==> config.mk <==
export PLATFORM = asap7
export DESIGN_NAME = tx_pkt_builder_flat
export DESIGN_NICKNAME = d
export VERILOG_FILES = /design/src/rtl/tx_stream_if.sv /design/src/rtl/tx_pkt_builder.sv /design/src/flat_wrapper.sv
export SDC_FILE = /design/constraint.sdc
export NUM_CORES = 1
export LEC_CHECK = 0
export CORE_MARGIN = 0.5
export CORE_UTILIZATION = 45
export CORNER = TC
export CTS_CLUSTER_DIAMETER = 25
export DETAILED_ROUTE_END_ITERATION = 8
export DONT_BUFFER_PORTS = 1
export PLACE_DENSITY_LB_ADDON = 0.05
export SKIP_CTS_REPAIR_TIMING = 1
export SLEW_MARGIN = 20
export SYNTH_ARGS = -nofsm -noshare
export SYNTH_HDL_FRONTEND = slang
export SYNTH_SLANG_ARGS = --single-unit
export TNS_END_PERCENT = 100
==> constraint.sdc <==
# times in ps, capacitances in fF
create_clock -name clk -period 790 [get_ports clk]
set_input_delay 158 -clock clk [delete_from_list [all_inputs] [get_ports clk]]
set_output_delay 158 -clock clk [all_outputs]
set_load 2 [all_outputs]
==> src/rtl/tx_stream_if.sv <==
`default_nettype none
// ============================================================================
// tx_stream_if : 16-bit valid/ready word stream toward the radio/MAC
// Revision 1.0
// ============================================================================
interface tx_stream_if;
  logic [15:0] out_data;
  logic        out_valid;
  logic        out_ready;
  logic        out_last;

  modport master (output out_data, output out_valid, output out_last, input out_ready);
  modport slave  (input out_data, input out_valid, input out_last, output out_ready);
endinterface
`default_nettype wire

==> src/rtl/tx_pkt_builder.sv <==
`default_nettype none
// ============================================================================
// tx_pkt_builder : EER-RL transmit packet assembler with two's-complement checksum
// Revision 1.0
// ============================================================================
module tx_pkt_builder #(
  parameter int unsigned STALL_LIMIT = 255
) (
  input  logic        clk,
  input  logic        nrst,
  input  logic        tx_req_i,
  input  logic [2:0]  tx_type_i,
  input  logic [15:0] my_node_id_i,
  input  logic [15:0] hops_from_sink_i,
  input  logic [15:0] my_q_value_i,
  input  logic [15:0] energy_i,
  input  logic [15:0] ch_id_i,
  input  logic [15:0] e_max_i,
  input  logic [15:0] e_min_i,
  input  logic [15:0] member_id_i,
  input  logic [15:0] timeslot_i,
  input  logic [15:0] data_in_i,
  tx_stream_if.master tx_o,
  output logic        tx_busy_o,
  output logic        tx_done_o,
  output logic        tx_err_o
);

  localparam logic [2:0]  C_TYPE_HB     = 3'd0;
  localparam logic [2:0]  C_TYPE_CH_ANN = 3'd1;
  localparam logic [2:0]  C_TYPE_JOIN   = 3'd2;
  localparam logic [2:0]  C_TYPE_DATA   = 3'd3;
  localparam logic [2:0]  C_TYPE_TSLOT  = 3'd4;
  localparam logic [15:0] C_STALL_MAX   = 16'(STALL_LIMIT - 1);

  typedef enum logic [1:0] {S_IDLE = 2'd0, S_SEND = 2'd1, S_CSUM = 2'd2} state_t;

  state_t      state_q, state_d;
  logic [2:0]  type_q;
  logic [2:0]  idx_q, idx_d;
  logic [15:0] sum_q, sum_d;
  logic [15:0] stall_q, stall_d;
  logic        done_q, done_d;
  logic        err_q, err_d;
  logic        accept;

  logic [15:0] id_q, hops_q, qv_q, energy_q, ch_id_q;
  logic [15:0] e_max_q, e_min_q, member_q, tslot_q, data_q;

  logic [15:0] hops_tx;
  logic [15:0] body_word;
  logic [15:0] header_word;
  logic [15:0] cur_word;
  logic [7:0]  word_count;
  logic [2:0]  last_idx;
  logic        handshake;

  // Body word selection; index 0 is the header, 1..word_count-2 are body words.
  always_comb begin
    hops_tx    = (hops_q == 16'hFFFF) ? 16'hFFFF : hops_q + 16'd1;
    body_word  = id_q;
    word_count = 8'd6;
    case (type_q)
      C_TYPE_HB: begin
        case (idx_q)
          3'd2:    body_word = hops_tx;
          3'd3:    body_word = qv_q;
          3'd4:    body_word = energy_q;
          default: body_word = id_q;
        endcase
      end
      C_TYPE_CH_ANN: begin
        case (idx_q)
          3'd2:    body_word = ch_id_q;
          3'd3:    body_word = e_max_q;
          3'd4:    body_word = e_min_q;
          default: body_word = id_q;
        endcase
      end
      C_TYPE_JOIN: begin
        word_count = 8'd5;
        case (idx_q)
          3'd2:    body_word = ch_id_q;
          3'd3:    body_word = qv_q;
          default: body_word = id_q;
        endcase
      end
      C_TYPE_DATA: begin
        case (idx_q)
          3'd2:    body_word = ch_id_q;
          3'd3:    body_word = hops_q;
          3'd4:    body_word = data_q;
          default: body_word = id_q;
        endcase
      end
      C_TYPE_TSLOT: begin
        word_count = 8'd5;
        case (idx_q)
          3'd2:    body_word = member_q;
          3'd3:    body_word = tslot_q;
          default: body_word = id_q;
        endcase
      end
      default: body_word = id_q;
    endcase
    header_word = {type_q, 5'b00000, word_count};
    last_idx    = word_count[2:0] - 3'd2;

    cur_word = 16'd0;
    if (state_q == S_SEND) begin
      cur_word = (idx_q == 3'd0) ? header_word : body_word;
    end else if (state_q == S_CSUM) begin
      cur_word = 16'd0 - sum_q;
    end
  end

  assign tx_o.out_data  = cur_word;
  assign tx_o.out_valid = (state_q != S_IDLE);
  assign tx_o.out_last  = (state_q == S_CSUM);
  assign handshake      = (state_q != S_IDLE) && tx_o.out_ready;
  assign tx_busy_o      = (state_q != S_IDLE);
  assign tx_done_o      = done_q;
  assign tx_err_o       = err_q;

  always_comb begin
    state_d = state_q;
    idx_d   = idx_q;
    sum_d   = sum_q;
    stall_d = stall_q;
    done_d  = 1'b0;
    err_d   = 1'b0;
    accept  = 1'b0;
    case (state_q)
      S_IDLE: begin
        if (tx_req_i) begin
          if (tx_type_i <= C_TYPE_TSLOT) begin
            accept  = 1'b1;
            state_d = S_SEND;
            idx_d   = 3'd0;
            sum_d   = 16'd0;
            stall_d = 16'd0;
          end else begin
            err_d = 1'b1;
          end
        end
      end
      S_SEND, S_CSUM: begin
        if (handshake) begin
          stall_d = 16'd0;
          sum_d   = sum_q + cur_word;
          if (state_q == S_CSUM) begin
            state_d = S_IDLE;
            done_d  = 1'b1;
          end else begin
            idx_d = idx_q + 3'd1;
            if (idx_q == last_idx) begin
              state_d = S_CSUM;
            end
          end
        end else if (stall_q == C_STALL_MAX) begin
          // This stalled cycle is the STALL_LIMIT-th in a row: abandon the packet.
          state_d = S_IDLE;
          stall_d = 16'd0;
          err_d   = 1'b1;
        end else begin
          stall_d = stall_q + 16'd1;
        end
      end
      default: state_d = S_IDLE;
    endcase
  end

  always_ff @(posedge clk) begin
    if (!nrst) begin
      state_q <= S_IDLE;
      idx_q   <= 3'd0;
      sum_q   <= 16'd0;
      stall_q <= 16'd0;
      done_q  <= 1'b0;
      err_q   <= 1'b0;
    end else begin
      state_q <= state_d;
      idx_q   <= idx_d;
      sum_q   <= sum_d;
      stall_q <= stall_d;
      done_q  <= done_d;
      err_q   <= err_d;
    end
  end

  always_ff @(posedge clk) begin
    if (!nrst) begin
      type_q   <= 3'd0;
      id_q     <= 16'd0;
      hops_q   <= 16'd0;
      qv_q     <= 16'd0;
      energy_q <= 16'd0;
      ch_id_q  <= 16'd0;
      e_max_q  <= 16'd0;
      e_min_q  <= 16'd0;
      member_q <= 16'd0;
      tslot_q  <= 16'd0;
      data_q   <= 16'd0;
    end else if (accept) begin
      type_q   <= tx_type_i;
      id_q     <= my_node_id_i;
      hops_q   <= hops_from_sink_i;
      qv_q     <= my_q_value_i;
      energy_q <= energy_i;
      ch_id_q  <= ch_id_i;
      e_max_q  <= e_max_i;
      e_min_q  <= e_min_i;
      member_q <= member_id_i;
      tslot_q  <= timeslot_i;
      data_q   <= data_in_i;
    end
  end

endmodule
`default_nettype wire

==> src/flat_wrapper.sv <==
// flat-port wrapper written by rule: the top's interface ports become plain ports
module tx_pkt_builder_flat 
#(
  parameter int unsigned STALL_LIMIT = 255
)
  (clk, nrst, tx_req_i, tx_type_i, my_node_id_i, hops_from_sink_i, my_q_value_i, energy_i, ch_id_i, e_max_i, e_min_i, member_id_i, timeslot_i, data_in_i, tx_busy_o, tx_done_o, tx_err_o, tx_o_out_data, tx_o_out_valid, tx_o_out_last, tx_o_out_ready);
  tx_stream_if tx_o_i ();
  input  logic clk;
  input  logic nrst;
  input  logic tx_req_i;
  input  logic [2:0] tx_type_i;
  input  logic [15:0] my_node_id_i;
  input  logic [15:0] hops_from_sink_i;
  input  logic [15:0] my_q_value_i;
  input  logic [15:0] energy_i;
  input  logic [15:0] ch_id_i;
  input  logic [15:0] e_max_i;
  input  logic [15:0] e_min_i;
  input  logic [15:0] member_id_i;
  input  logic [15:0] timeslot_i;
  input  logic [15:0] data_in_i;
  output logic tx_busy_o;
  output logic tx_done_o;
  output logic tx_err_o;
  output wire logic [$bits(tx_o_i.out_data)-1:0] tx_o_out_data;
  output wire logic [$bits(tx_o_i.out_valid)-1:0] tx_o_out_valid;
  output wire logic [$bits(tx_o_i.out_last)-1:0] tx_o_out_last;
  input wire logic [$bits(tx_o_i.out_ready)-1:0] tx_o_out_ready;
  assign tx_o_out_data = tx_o_i.out_data;
  assign tx_o_out_valid = tx_o_i.out_valid;
  assign tx_o_out_last = tx_o_i.out_last;
  assign tx_o_i.out_ready = tx_o_out_ready;
  tx_pkt_builder #(.STALL_LIMIT(STALL_LIMIT)) u_core (.clk(clk), .nrst(nrst), .tx_req_i(tx_req_i), .tx_type_i(tx_type_i), .my_node_id_i(my_node_id_i), .hops_from_sink_i(hops_from_sink_i), .my_q_value_i(my_q_value_i), .energy_i(energy_i), .ch_id_i(ch_id_i), .e_max_i(e_max_i), .e_min_i(e_min_i), .member_id_i(member_id_i), .timeslot_i(timeslot_i), .data_in_i(data_in_i), .tx_o(tx_o_i), .tx_busy_o(tx_busy_o), .tx_done_o(tx_done_o), .tx_err_o(tx_err_o));
endmodule
==> results.md, run 1 <==
- After detailed routing, the number of vias per cell comes to 9.00.
- The critical path data required time is 632 ps.
- The clock latency on the worst-skew pair is 107 ps.
- The beginning of the worst hold path is tx_o_out_ready.
- Counting flops with an async set or reset pin after synthesis yields a share of 0%.
- The antenna diode count is 0.
- The minimum hold slack is about 53 ps.
- The max-cap violation count is 0.
- The clock sink total is 202.
- For this run, the top clock speed supported by timing is approximately 1.4 GHz.
- At the end of the flow the core is filled with cells to 46.5%.
- The completed layout was analyzed and its total power is 823 uW.
- Along the worst hold path, the cell count comes to 1.
- The number of nets at the end of the flow is approximately 1600.
- The number of search-and-repair iterations in the first detailed-routing pass is 6.
- The largest fanout of any net on the critical path is 54.
- After detailed placement, the total cell area comes to ~190 um^2.
- During placement, the flow inserted port buffers numbering 0.
- The capture instance of the worst register-to-register path is u_core.sum_q[10].
- The fraction of layout cells with a size suffix above 1 is 37.2%.
- The most used standard cell by instance count after synthesis is OA211x2_ASAP7_75t_R.
- In this run the remaining antenna-violating nets after routing total 0.
- The reg-to-reg setup timing slack is 103 ps.
- The leakage power total is around 180 nW.
- The class of the worst hold path is in2reg.
- For the finished layout, the period the worst path requires is 723 ps.
- The number of nets in the synthesized netlist is 1714.
- The count of warnings emitted by yosys is 1.
- Summed over all instances, the cell type with the most area after synthesis is DFFHQNx1_ASAP7_75t_R.
- The layer flagged by global routing as most heavily used is M2.
- After detailed routing, the number of remaining DRC violations is 0.
- A synthesized cell averages 0.124 um^2.
- Summed over all layers, the global routing overflow is 0.
- The final clock skew is 8.33 ps.
- For this run, the leading register cell type out of synthesis is DFFHQNx1_ASAP7_75t_R.
- The TritonCTS clock tree is done.
- For this run, global-route usage on M2 was measured as 32.7%.
- The wire length on M3 is about 2.4 mm.
- The netlist uses 40 different library cells.
- The maximum level of the CTS H-tree is 1.
- At the end of routability-driven placement, the weighted congestion stood at 0.635.
- The worst register-to-register path begins at u_core.idx_q[1].
- For the worst setup path, the data arrival time is 565 ps.
- TritonCTS created 27 clock buffers.
- The die area is approximately 470 um^2.
- The path type of the worst setup path is reg2out.
- The final number of hold-violating endpoints is 0.
- The worst-case IR drop observed on VDD is 0.00154 V.
- The worst setup path is launched from a flop.
- In the synthesized netlist, the number of instances is 1546.
- Sequential cells were found to cover 30.7% of the synthesized design area.
- The final number of max-transition violations came to 0.
- The number of filler cells placed in the layout is 2259.
- The relative slew slack is 19.6%.
- The layout overhead on the synthesized area is 2.20%.
- Dividing the detail-routed wire length by the instance count gives 3.34 um.
- Setup repair after global routing left no endpoint under its margin.
- Detailed routing placed a total of 577 um of wire on M4.
- The via count of the routed design is between 10000 and 15000.
- The height of the die is 21.7 um.
- The final-layout setup total negative slack is 0 ps.
- With fillers left out, the area of the finished cells amounts to 196 um^2.
- The end point of the worst hold path is u_core.tx_done_o.
- The detailed placer's ending HPWL is 4.03 mm.
- The M3 usage is between 20% and 30%.
- The sequential cells in the finished layout cover a total of 58.9 um^2.
- The nature of the critical path endpoint is a primary output.
- The multi-input gate area in the final layout is 119 um^2.
- The DRC marker count from the first detailed-route iteration is between 400 and 500.
- The number of global-route vias before repair was 12500.
- In this run the count of I/O pins placed on the die edge is 188.
- Setup violations remaining at the end of the flow were counted as 0.
- The buffer levels on the longest clock path is 3.
- After clock tree synthesis, the clock-pin slew on the worst setup and hold paths is 17 ps.
- In this run the standard cell core region covers about 420 um^2.
- The length of routed wiring on M2 is 2.17 mm.
- By area the synthesized netlist is led by DFFHQNx1_ASAP7_75t_R (31%), OA211x2_ASAP7_75t_R (13%), NAND2x1_ASAP7_75t_R (8.5%).
- Across every metal layer, demand over resource in global routing totals 13.6%.
- Counting cells, the worst reg-to-reg path comes to 18.
- The share of synthesized area in the top cell type comes to 30.7%.
- The netlist area before placement is 192 um^2.
- The worst path uses roughly 90% of the clock period.
- The total routed wirelength is 5.45 mm.
- The synthesis-stage register bit count is roughly 200.
- In the global route stage, M4 resource usage came out at 4.98%.
- The effective utilization at floorplan is a little under half.
- The cell area power density is 4200 nW/um^2.
- The first global-routing pass estimated ~7.7 mm of wire.
- The pin count of the biggest net entering global routing is 193.
- The flow ran to the end, and the final reports show no timing, DRC or antenna violations.
- The number of standard-cell rows in the floorplan is 76.
- In this run the horizontal extent of the chip is about 22 um.
- The commonest cells after synthesis are OA211x2_ASAP7_75t_R (209), DFFHQNx1_ASAP7_75t_R (202), NAND2x1_ASAP7_75t_R (187).
- At the pin with the least slew margin, the transition time is 257 ps.
- The root buffer cell chosen for the clock tree is BUFx4_ASAP7_75t_R.
[per-stage QoR]
stage	std cells	setup slack [ps]
6_report	1633	66.7
5_1_grt	1633	45.9
4_1_cts	1632	66.2
3_5_place_dp	1584	104
3_3_place_gp	1584	112
2_1_floorplan	1546	194
[critical path, cell delays in order (launching register included)]
cell and delay [ps]:
DFFHQNx2_ASAP7_75t_R 61, BUFx3_ASAP7_75t_R 61, AND2x2_ASAP7_75t_R 51, NAND2x1_ASAP7_75t_R 57, BUFx3_ASAP7_75t_R 58, OA22x2_ASAP7_75t_R 34
AO31x2_ASAP7_75t_R 21, AND5x1_ASAP7_75t_R 45, OA211x2_ASAP7_75t_R 42, INVx1_ASAP7_75t_R 20
[per-layer routing]
layer | part of all wire [%] | vias to the layer above
M1 | - | 5449
M2 | 40 | 8085
M3 | 45 | 960
M4 | 11 | 203
M5 | 4.7 | 0
M6 | 0 | 0
M7 | 0 | -
[registers in the layout, indices dropped and copies added, names as in the netlist]
signal,count
u_core.type_q,3
u_core.member_q,16
u_core.hops_q,16
u_core.tx_err_o,1
u_core.tslot_q,16
u_core.energy_q,16
u_core.id_q,16
u_core.e_min_q,16
u_core.state_q,2
u_core.sum_q,16
u_core.data_q,16
u_core.stall_q,16
u_core.qv_q,16
u_core.e_max_q,16
u_core.idx_q,3
u_core.tx_done_o,1
u_core.ch_id_q,16
[cell families (layout without fill, tap and decap cells)]
| family | count (synthesis) | count (layout) | synth area share (%) |
|---|---|---|---|
| simple gates | 488 | 488 | 23.2 |
| flops | 202 | 202 | 30.7 |
| fa+ha+maj | 12 | 12 | 0.859 |
| buf+inv | 218 | 153 | 7.16 |
| xor+xnor | 42 | 42 | 3.52 |
| compound gates | 584 | 584 | 34.6 |
[how the worst max path moves through the flow]
| stage | to | from | slack, ps | depth (start not counted) |
|---|---|---|---|---|
| 6_report | tx_o_out_data[13] | u_core.idx_q[1] | 67 | 9 |
| 5_1_grt | tx_o_out_data[13] | u_core.idx_q[1] | 46 | 9 |
| 4_1_cts | tx_o_out_data[13] | u_core.idx_q[1] | 66 | 9 |
| 3_5_place_dp | u_core.sum_q[10] | u_core.idx_q[1] | 104 | 18 |
| 3_3_place_gp | u_core.sum_q[10] | u_core.idx_q[1] | 112 | 18 |
| 2_1_floorplan | u_core.sum_q[10] | u_core.idx_q[0] | 194 | 20 |
[cell type report]
cell class                 instances  area share [%]
timing repair buffer              25            1.41
clock inverter                     4           0.193
sequential                       202            30.0
multi-input combinational       1126            60.8
clock buffer                      44            3.49
tap                              152            2.26
inverter                          80            1.78
[where the power goes]
group | total, mW | internal [mW] | switching, mW
sequential | 0.362 | 0.335 | 0.0263
clock | 0.287 | 0.166 | 0.121
combinational | 0.174 | 0.0851 | 0.0892
total | 0.823 | 0.587 | 0.236
[cell usage in the layout, fill, tap and decap left out, types with 25 or more instances in the layout]
cell type / count
AO21x1_ASAP7_75t_R: 170
XNOR2x2_ASAP7_75t_R: 32
DFFHQNx1_ASAP7_75t_R: 200
OR2x2_ASAP7_75t_R: 38
AND3x1_ASAP7_75t_R: 51
OA211x2_ASAP7_75t_R: 209
INVx1_ASAP7_75t_R: 80
NOR2x1_ASAP7_75t_R: 26
OA22x2_ASAP7_75t_R: 46
OR3x1_ASAP7_75t_R: 61
AND2x2_ASAP7_75t_R: 62
NAND2x1_ASAP7_75t_R: 187
OAI21x1_ASAP7_75t_R: 25
OA21x2_ASAP7_75t_R: 55
Note: power is estimated with default switching activity, not from simulation.
==> inputs of run 2 (changes only) <==
CELL_PAD_IN_SITES_DETAIL_PLACEMENT = 0   (was unset)
CELL_PAD_IN_SITES_GLOBAL_PLACEMENT = 1   (was unset)
==> results.md, run 2 (synthesis gave the netlist of run 1 again) <==
- Outcome: complete, no violations (unchanged).
- The residual DRC count is 0 (unchanged).
- The CTS root buffer is BUFx4_ASAP7_75t_R (unchanged).
- The leakage power total came to 182 nW (was 181 nW).
- The effective utilization at floorplan is 45.5% (unchanged).
- The most common cell after layout, fill and taps aside is OA211x2_ASAP7_75t_R (unchanged).
- The TritonCTS buffer count was 26 (was 27).
- The cell area power density is 4130 nW/um^2 (was 4200 nW/um^2).
- The class of the worst hold path is in2reg (unchanged).
- The antenna diode count was 0 (unchanged).
- The capture instance of the worst register-to-register path is u_core.sum_q[10] (unchanged).
- The number of global-route vias before repair is 12800 (was 12500).
- The worst ir drop on vdd is 0.00182 V (was 0.00154 V).
- The final non-filler cell total was 1631 (was 1633).
- The highest clock rate is 1.41 GHz (was 1.38 GHz).
- The slowest cell on the critical path is BUFx3_ASAP7_75t_R (unchanged).
- The DRC marker count from the first detailed-route iteration is 357 (was 419).
- Worst-path cell chain: BUFx3 > AND2x2 > NAND2x1 > BUFx3 > OA22x2 > AO21x1 > AND3x1 > OA21x2 > OA22x2 > INVx1 (was BUFx3 > AND2x2 > NAND2x1 > BUFx3 > OA22x2 > AO31x2 > AND5x1 > OA211x2 > INVx1).
- The path type of the worst setup path is reg2out (unchanged).
- The transition at the pin with the smallest max-transition slack is 247 ps (was 257 ps).
- The clock latency on the worst-skew pair is 103 ps (was 107 ps).
- The maximum level of the CTS H-tree is 1 (unchanged).
- Commonest cells after routing, fill and taps aside: OA211x2_ASAP7_75t_R (209), DFFHQNx1_ASAP7_75t_R (200), NAND2x1_ASAP7_75t_R (187) (unchanged).
- The final clock skew is 7.69 ps (was 8.33 ps).
- The final clock period utilization by the worst path is 89.6% (was 91.6%).
- The placer congestion estimate was 0.598 (was 0.635).
- The number of nets at the end of the flow is 1629 (was 1630).
- The utilization after layout is 46.5% (about the same).
- The die boundary width is 21.7 um (unchanged).
- The final number of max-transition violations is 0 (unchanged).
- The number of cells on the worst hold path is 1 (unchanged).
- The count of antenna-violating nets left after detailed routing was 0 (unchanged).
- The buffer levels on the longest clock path is 3 (unchanged).
- The post-route worst setup slack is 81.9 ps (was 66.7 ps).
- The relative slew slack is 22.8% (was 19.6%).
- The detailed placer's ending HPWL is 4.13 mm (was 4.03 mm).
- The launch point of the worst reg-to-reg path was u_core.idx_q[1] (unchanged).
- The critical path data required time came to 632 ps (about the same).
- The number of vias per cell is 8.93 (was 9.00).
- The total routed wirelength is 5.57 mm (was 5.45 mm).
- The post-layout minimum cycle time came to 708 ps (was 723 ps).
- The arrival time at the worst endpoint is 550 ps (was 565 ps).
- The final number of hold-violating endpoints is 0 (unchanged).
- RSZ-0062 raised after global routing: no (unchanged).
- The count of input and output buffers is 0 (unchanged).
- The total setup violations reported at the end of the flow is 0 (unchanged).
- The height of the die is 21.7 um (unchanged).
- The post-detailed-route wirelength per cell is 3.41 um (was 3.34 um).
- The number of ports placed on the die boundary is 188 (unchanged).
- The pin count of the biggest net entering global routing was 193 (unchanged).
- The clock sink total is 202 (unchanged).
- The number of search-and-repair iterations in the first detailed-routing pass is 4 (was 6).
- The delay of the slowest critical-path stage was 65 ps (was 61 ps).
- The reg-to-reg setup timing slack is 116 ps (was 103 ps).
- The nature of the critical path endpoint was a primary output (unchanged).
- The global-route wire length before repair is 7.91 mm (was 7.72 mm).
- The final-layout setup total negative slack was 0 ps (unchanged).
- The global-route congestion overflow total is 0 (unchanged).
- The area of the core region is 422 um^2 (unchanged).
- The end point of the worst hold path is u_core.tx_done_o (unchanged).
- The max-cap violation count is 0 (unchanged).
- The fraction of layout cells with a size suffix above 1 is 37.1% (was 37.2%).
- The length in cells of the worst reg-to-reg path was 17 (was 18).
- The number of standard-cell rows in the floorplan is 76 (unchanged).
- The largest fanout of any net on the critical path was 54 (unchanged).
- The die area is 469 um^2 (unchanged).
- The total global routing track utilization was 13.9% (was 13.6%).
- The layout overhead on the synthesized area was 2.28% (was 2.20%).
- The total placed cells including tap cells is 1582 (was 1584).
- The beginning of the worst hold path is tx_o_out_ready (unchanged).
- The via count of the routed design was 14600 (was 14700).
- The startpoint type of the worst setup path is a flop (unchanged).
- The CTS clock-pin slew for the worst setup and hold paths is 16 ps (was 17 ps).
- The worst slack at placement was 127 ps (was 104 ps).
- The TritonCTS clock tree is done (unchanged).
## run 2: changes by cell type in the layout (fill, tap and decap cells not counted), sizes merged
cell and delta:
INV -2
## run 2: cell type report
cell class,instances,area [um^2]
repair buffers,25,3.35
multi-input cells,1126,119
flip-flops and latches,202,58.9
clock buffers,44,6.66
clock inverters,2,0.146
inverters,80,3.50
well taps,152,4.43
fillers,2286,226
## run 2: through the flow
| stage | hold slack, ps | power [mW] | cell area [um^2] |
|---|---|---|---|
| 3_3_place_gp | 66.1 | 0.541 | 188 |
| 5_1_grt | 44.0 | 0.833 | 196 |
| 3_5_place_dp | 65.5 | 0.541 | 188 |
| 6_report | 53.6 | 0.810 | 196 |
| 4_1_cts | 47.1 | 0.809 | 195 |
| 2_1_floorplan | 63.7 | 0.521 | 192 |
## run 2: per-layer routing
metal  routed length [um]  share of wire, %  track usage, %
M2                   2190                39            32.6
M3                   2610                47            27.2
M4                    538               9.7            4.87
M5                    224               4.0            3.39
M6                      0                 0               0
M7                      0                 0               0
## run 2: how the worst max path moves through the flow
| stage | from | end | slack (ps) | depth (start not counted) |
|---|---|---|---|---|
| after global placement | u_core.idx_q[0] | u_core.sum_q[10] | 134 | 16 |
| after detailed placement | u_core.idx_q[0] | u_core.sum_q[10] | 127 | 17 |
| after floorplan | u_core.idx_q[0] | u_core.sum_q[10] | 194 | 20 |
| after global routing | u_core.idx_q[1] | tx_o_out_data[8] | 64 | 10 |
| after CTS | u_core.idx_q[1] | tx_o_out_data[8] | 90 | 10 |
| final | u_core.idx_q[1] | tx_o_out_data[8] | 82 | 10 |
## run 2: worst max-delay path: cells and delay by family (launching register included)
kind	cells	cell delay (ps)
DFF	1	60
buffers and inverters	3	143
AOI/OAI and AO/OA	4	115
and+or+nand+nor	3	107
## run 2: power by group
group / switching (mW) / internal, mW / leakage [nW]
Clock: 0.115 / 0.157 / 8.97
Sequential: 0.0275 / 0.335 / 45.4
Combinational: 0.0885 / 0.0867 / 127
==> inputs of run 3 (changes only) <==
clock period = 830 ps   (was 790 ps; I/O delays follow)
==> results.md, run 3 (synthesis gave the netlist of run 1 again) <==
- The DRC marker count from the first detailed-route iteration is 461 (was 357).
- Outcome: complete, no violations (unchanged).
- The count of input and output buffers is 0 (unchanged).
- The height of the die is 21.7 um (unchanged).
- The final number of max-transition violations is 0 (unchanged).
- The switching part of the total is 28.5% (was 28.6%).
- The post-detailed-route wirelength per cell is 3.39 um (was 3.41 um).
- The final-layout setup total negative slack was 0 ps (unchanged).
- The final number of hold-violating endpoints is 0 (unchanged).
- The final non-filler cell total came to 1627 (was 1631).
- The M4 layer wire length in the routed design is 550 um (was 538 um).
- The layout overhead on the synthesized area is 1.76% (was 2.28%).
- The antenna diode count is 0 (unchanged).
- The final clock period utilization by the worst path is 88.8%.
- The class of the worst hold path is in2reg (unchanged).
- The area of the core region is 422 um^2 (unchanged).
- The effective utilization at floorplan came to 45.5% (unchanged).
- The cell area power density is 3860 nW/um^2 (was 4130 nW/um^2).
- RSZ-0062 raised after global routing: no (unchanged).
- The arrival time at the worst endpoint came to 571 ps (was 550 ps).
- The clock latency on the worst-skew pair is 102 ps (was 103 ps).
- The global-route congestion overflow total is 0 (unchanged).
- Timing would allow up to 1.36 GHz.
- The max-cap violation count is 0 (unchanged).
- The total routed wirelength is 5.52 mm (was 5.57 mm).
- The number of ports placed on the die boundary was 188 (unchanged).
- The number of global-route vias before repair is 12500 (was 12800).
- The final clock skew was 8.08 ps (was 7.69 ps).
- The critical path data required time is 664 ps (was 632 ps).
- The clock sink total is 202 (unchanged).
- Commonest cells after routing, fill and taps aside: OA211x2_ASAP7_75t_R (209), DFFHQNx1_ASAP7_75t_R (200), NAND2x1_ASAP7_75t_R (187) (unchanged).
- The number of vias per cell is 8.96 (was 8.93).
- The beginning of the worst hold path is tx_o_out_ready (unchanged).
- The post-route worst setup slack is 93.3 ps (was 81.9 ps).
- The total setup violations reported at the end of the flow was 0 (unchanged).
- The count of antenna-violating nets left after detailed routing is 0 (unchanged).
- The placer congestion estimate is 0.627 (was 0.598).
- The via count of the routed design is 14600 (about the same).
- The length of routed wiring on M2 came to 2.17 mm (was 2.19 mm).
- The number of search-and-repair iterations in the first detailed-routing pass came to 4 (unchanged).
- The post-layout minimum cycle time is 737 ps.
- The proportion of power drawn by flip-flops and latches is 46.0% (was 44.8%).
- The startpoint type of the worst setup path is a flop (unchanged).
- The leakage power total was 180 nW (was 182 nW).
- The nature of the critical path endpoint is a primary output (unchanged).
- The global-route wire length before repair was 7.82 mm (was 7.91 mm).
- The worst ir drop on vdd came to 0.00154 V (was 0.00182 V).
- The net switching component of the power is 215 uW (was 231 uW).
- The CTS clock-pin slew for the worst setup and hold paths is 16 ps (about the same).
- The logic gate share of total power is 21.7% (was 21.6%).
- The worst slack at placement was 131 ps (was 127 ps).
- The total global routing track utilization was 13.8% (was 13.9%).
- The transition at the pin with the smallest max-transition slack came to 201 ps (was 247 ps).
- The utilization after layout is 46.3% (was 46.5%).
- The internal cell power is 538 uW (was 579 uW).
- The residual DRC count is 0 (unchanged).
- The TritonCTS buffer count is 26 (unchanged).
- The wire length on M3 is 2.53 mm (was 2.61 mm).
- The number of standard-cell rows in the floorplan is 76 (unchanged).
- The CTS root buffer is BUFx4_ASAP7_75t_R (unchanged).
- The TritonCTS clock tree is done (unchanged).
- The number of nets at the end of the flow is 1626 (was 1629).
- The total placed cells including tap cells is 1580 (was 1582).
- The start point of the critical path was u_core.idx_q[1] (unchanged).
- The path type of the worst setup path is reg2out (unchanged).
- The pin count of the biggest net entering global routing is 193 (unchanged).
- The die boundary width is 21.7 um (unchanged).
- The launch point of the worst reg-to-reg path is u_core.idx_q[1] (unchanged).
- The detailed placer's ending HPWL is 4.09 mm (was 4.13 mm).
- The minimum hold slack was 62.0 ps (was 53.6 ps).
- The buffer levels on the longest clock path came to 3 (unchanged).
- The die area is 469 um^2 (unchanged).
- The largest fanout of any net on the critical path came to 20 (was 54).
- The fraction of layout cells with a size suffix above 1 was 36.9% (was 37.1%).
- The maximum level of the CTS H-tree is 1 (unchanged).
- The number of filler cells placed in the layout is 2256 (was 2286).
- The most common cell after layout, fill and taps aside is OA211x2_ASAP7_75t_R (unchanged).
- The portion of total power attributed to the clock network was 32.3% (was 33.6%).
- The relative slew slack came to 37.1% (was 22.8%).
run 3: changes by cell type in the layout (fill, tap and decap cells not counted):
cell,previous run,this run
BUFx3_ASAP7_75t_R,21,18
BUFx24_ASAP7_75t_R,4,3
BUFx2_ASAP7_75t_R,6,13
BUFx4f_ASAP7_75t_R,9,2
run 3: critical path: stages, from the launching register on:
cell	delay, ps
DFFHQNx2_ASAP7_75t_R	100
INVx1_ASAP7_75t_R	66
NAND2x1_ASAP7_75t_R	67
BUFx3_ASAP7_75t_R	47
AND2x2_ASAP7_75t_R	29
OAI21x1_ASAP7_75t_R	14
OA211x2_ASAP7_75t_R	28
AND5x1_ASAP7_75t_R	48
OA22x2_ASAP7_75t_R	39
INVx1_ASAP7_75t_R	23
run 3: path summary, 6_finish.rpt:
path                                          end  slack [ps]  cells past startpoint
worst max-delay path            tx_o_out_data[14]          93                      9
worst min-delay path             u_core.tx_done_o          62                      1
worst max register to register   u_core.sum_q[10]         116                     17
worst min register to register  u_core.stall_q[5]          67                      2
run 3: layer usage:
| layer | track usage, % | vias to the layer above |
|---|---|---|
| M5 | 4.14 | 2 |
| M4 | 4.62 | 193 |
| M1 | - | 5439 |
| M2 | 32.9 | 8037 |
| M7 | 0 | - |
| M6 | 0 | 0 |
| M3 | 26.1 | 912 |
run 3: cell type report:
class                           count  area, um^2  area share (%)
Multi-Input combinational cell   1126         119            61.1
Sequential cell                   202        58.9            30.2
Clock buffer                       43        6.15            3.15
Tap cell                          152        4.43            2.27
Inverter                           80        3.50            1.79
Timing Repair Buffer               22        2.86            1.46
Clock inverter                      2       0.146          0.0747
run 3: power by group through the flow:
| stage | clock [mW] | combinational [mW] | sequential (mW) |
|---|---|---|---|
| after floorplan | 0 | 0.153 | 0.343 |
| after global placement | 0 | 0.159 | 0.355 |
| after detailed placement | 0 | 0.160 | 0.355 |
| after CTS | 0.248 | 0.160 | 0.346 |
| after global routing | 0.258 | 0.170 | 0.347 |
| final | 0.244 | 0.163 | 0.346 |
run 3: stage by stage:
stage / instance area [um^2] / power (mW)
6_report: 195 / 0.753
3_3_place_gp: 188 / 0.515
4_1_cts: 194 / 0.754
2_1_floorplan: 192 / 0.496
3_5_place_dp: 188 / 0.515
5_1_grt: 195 / 0.775
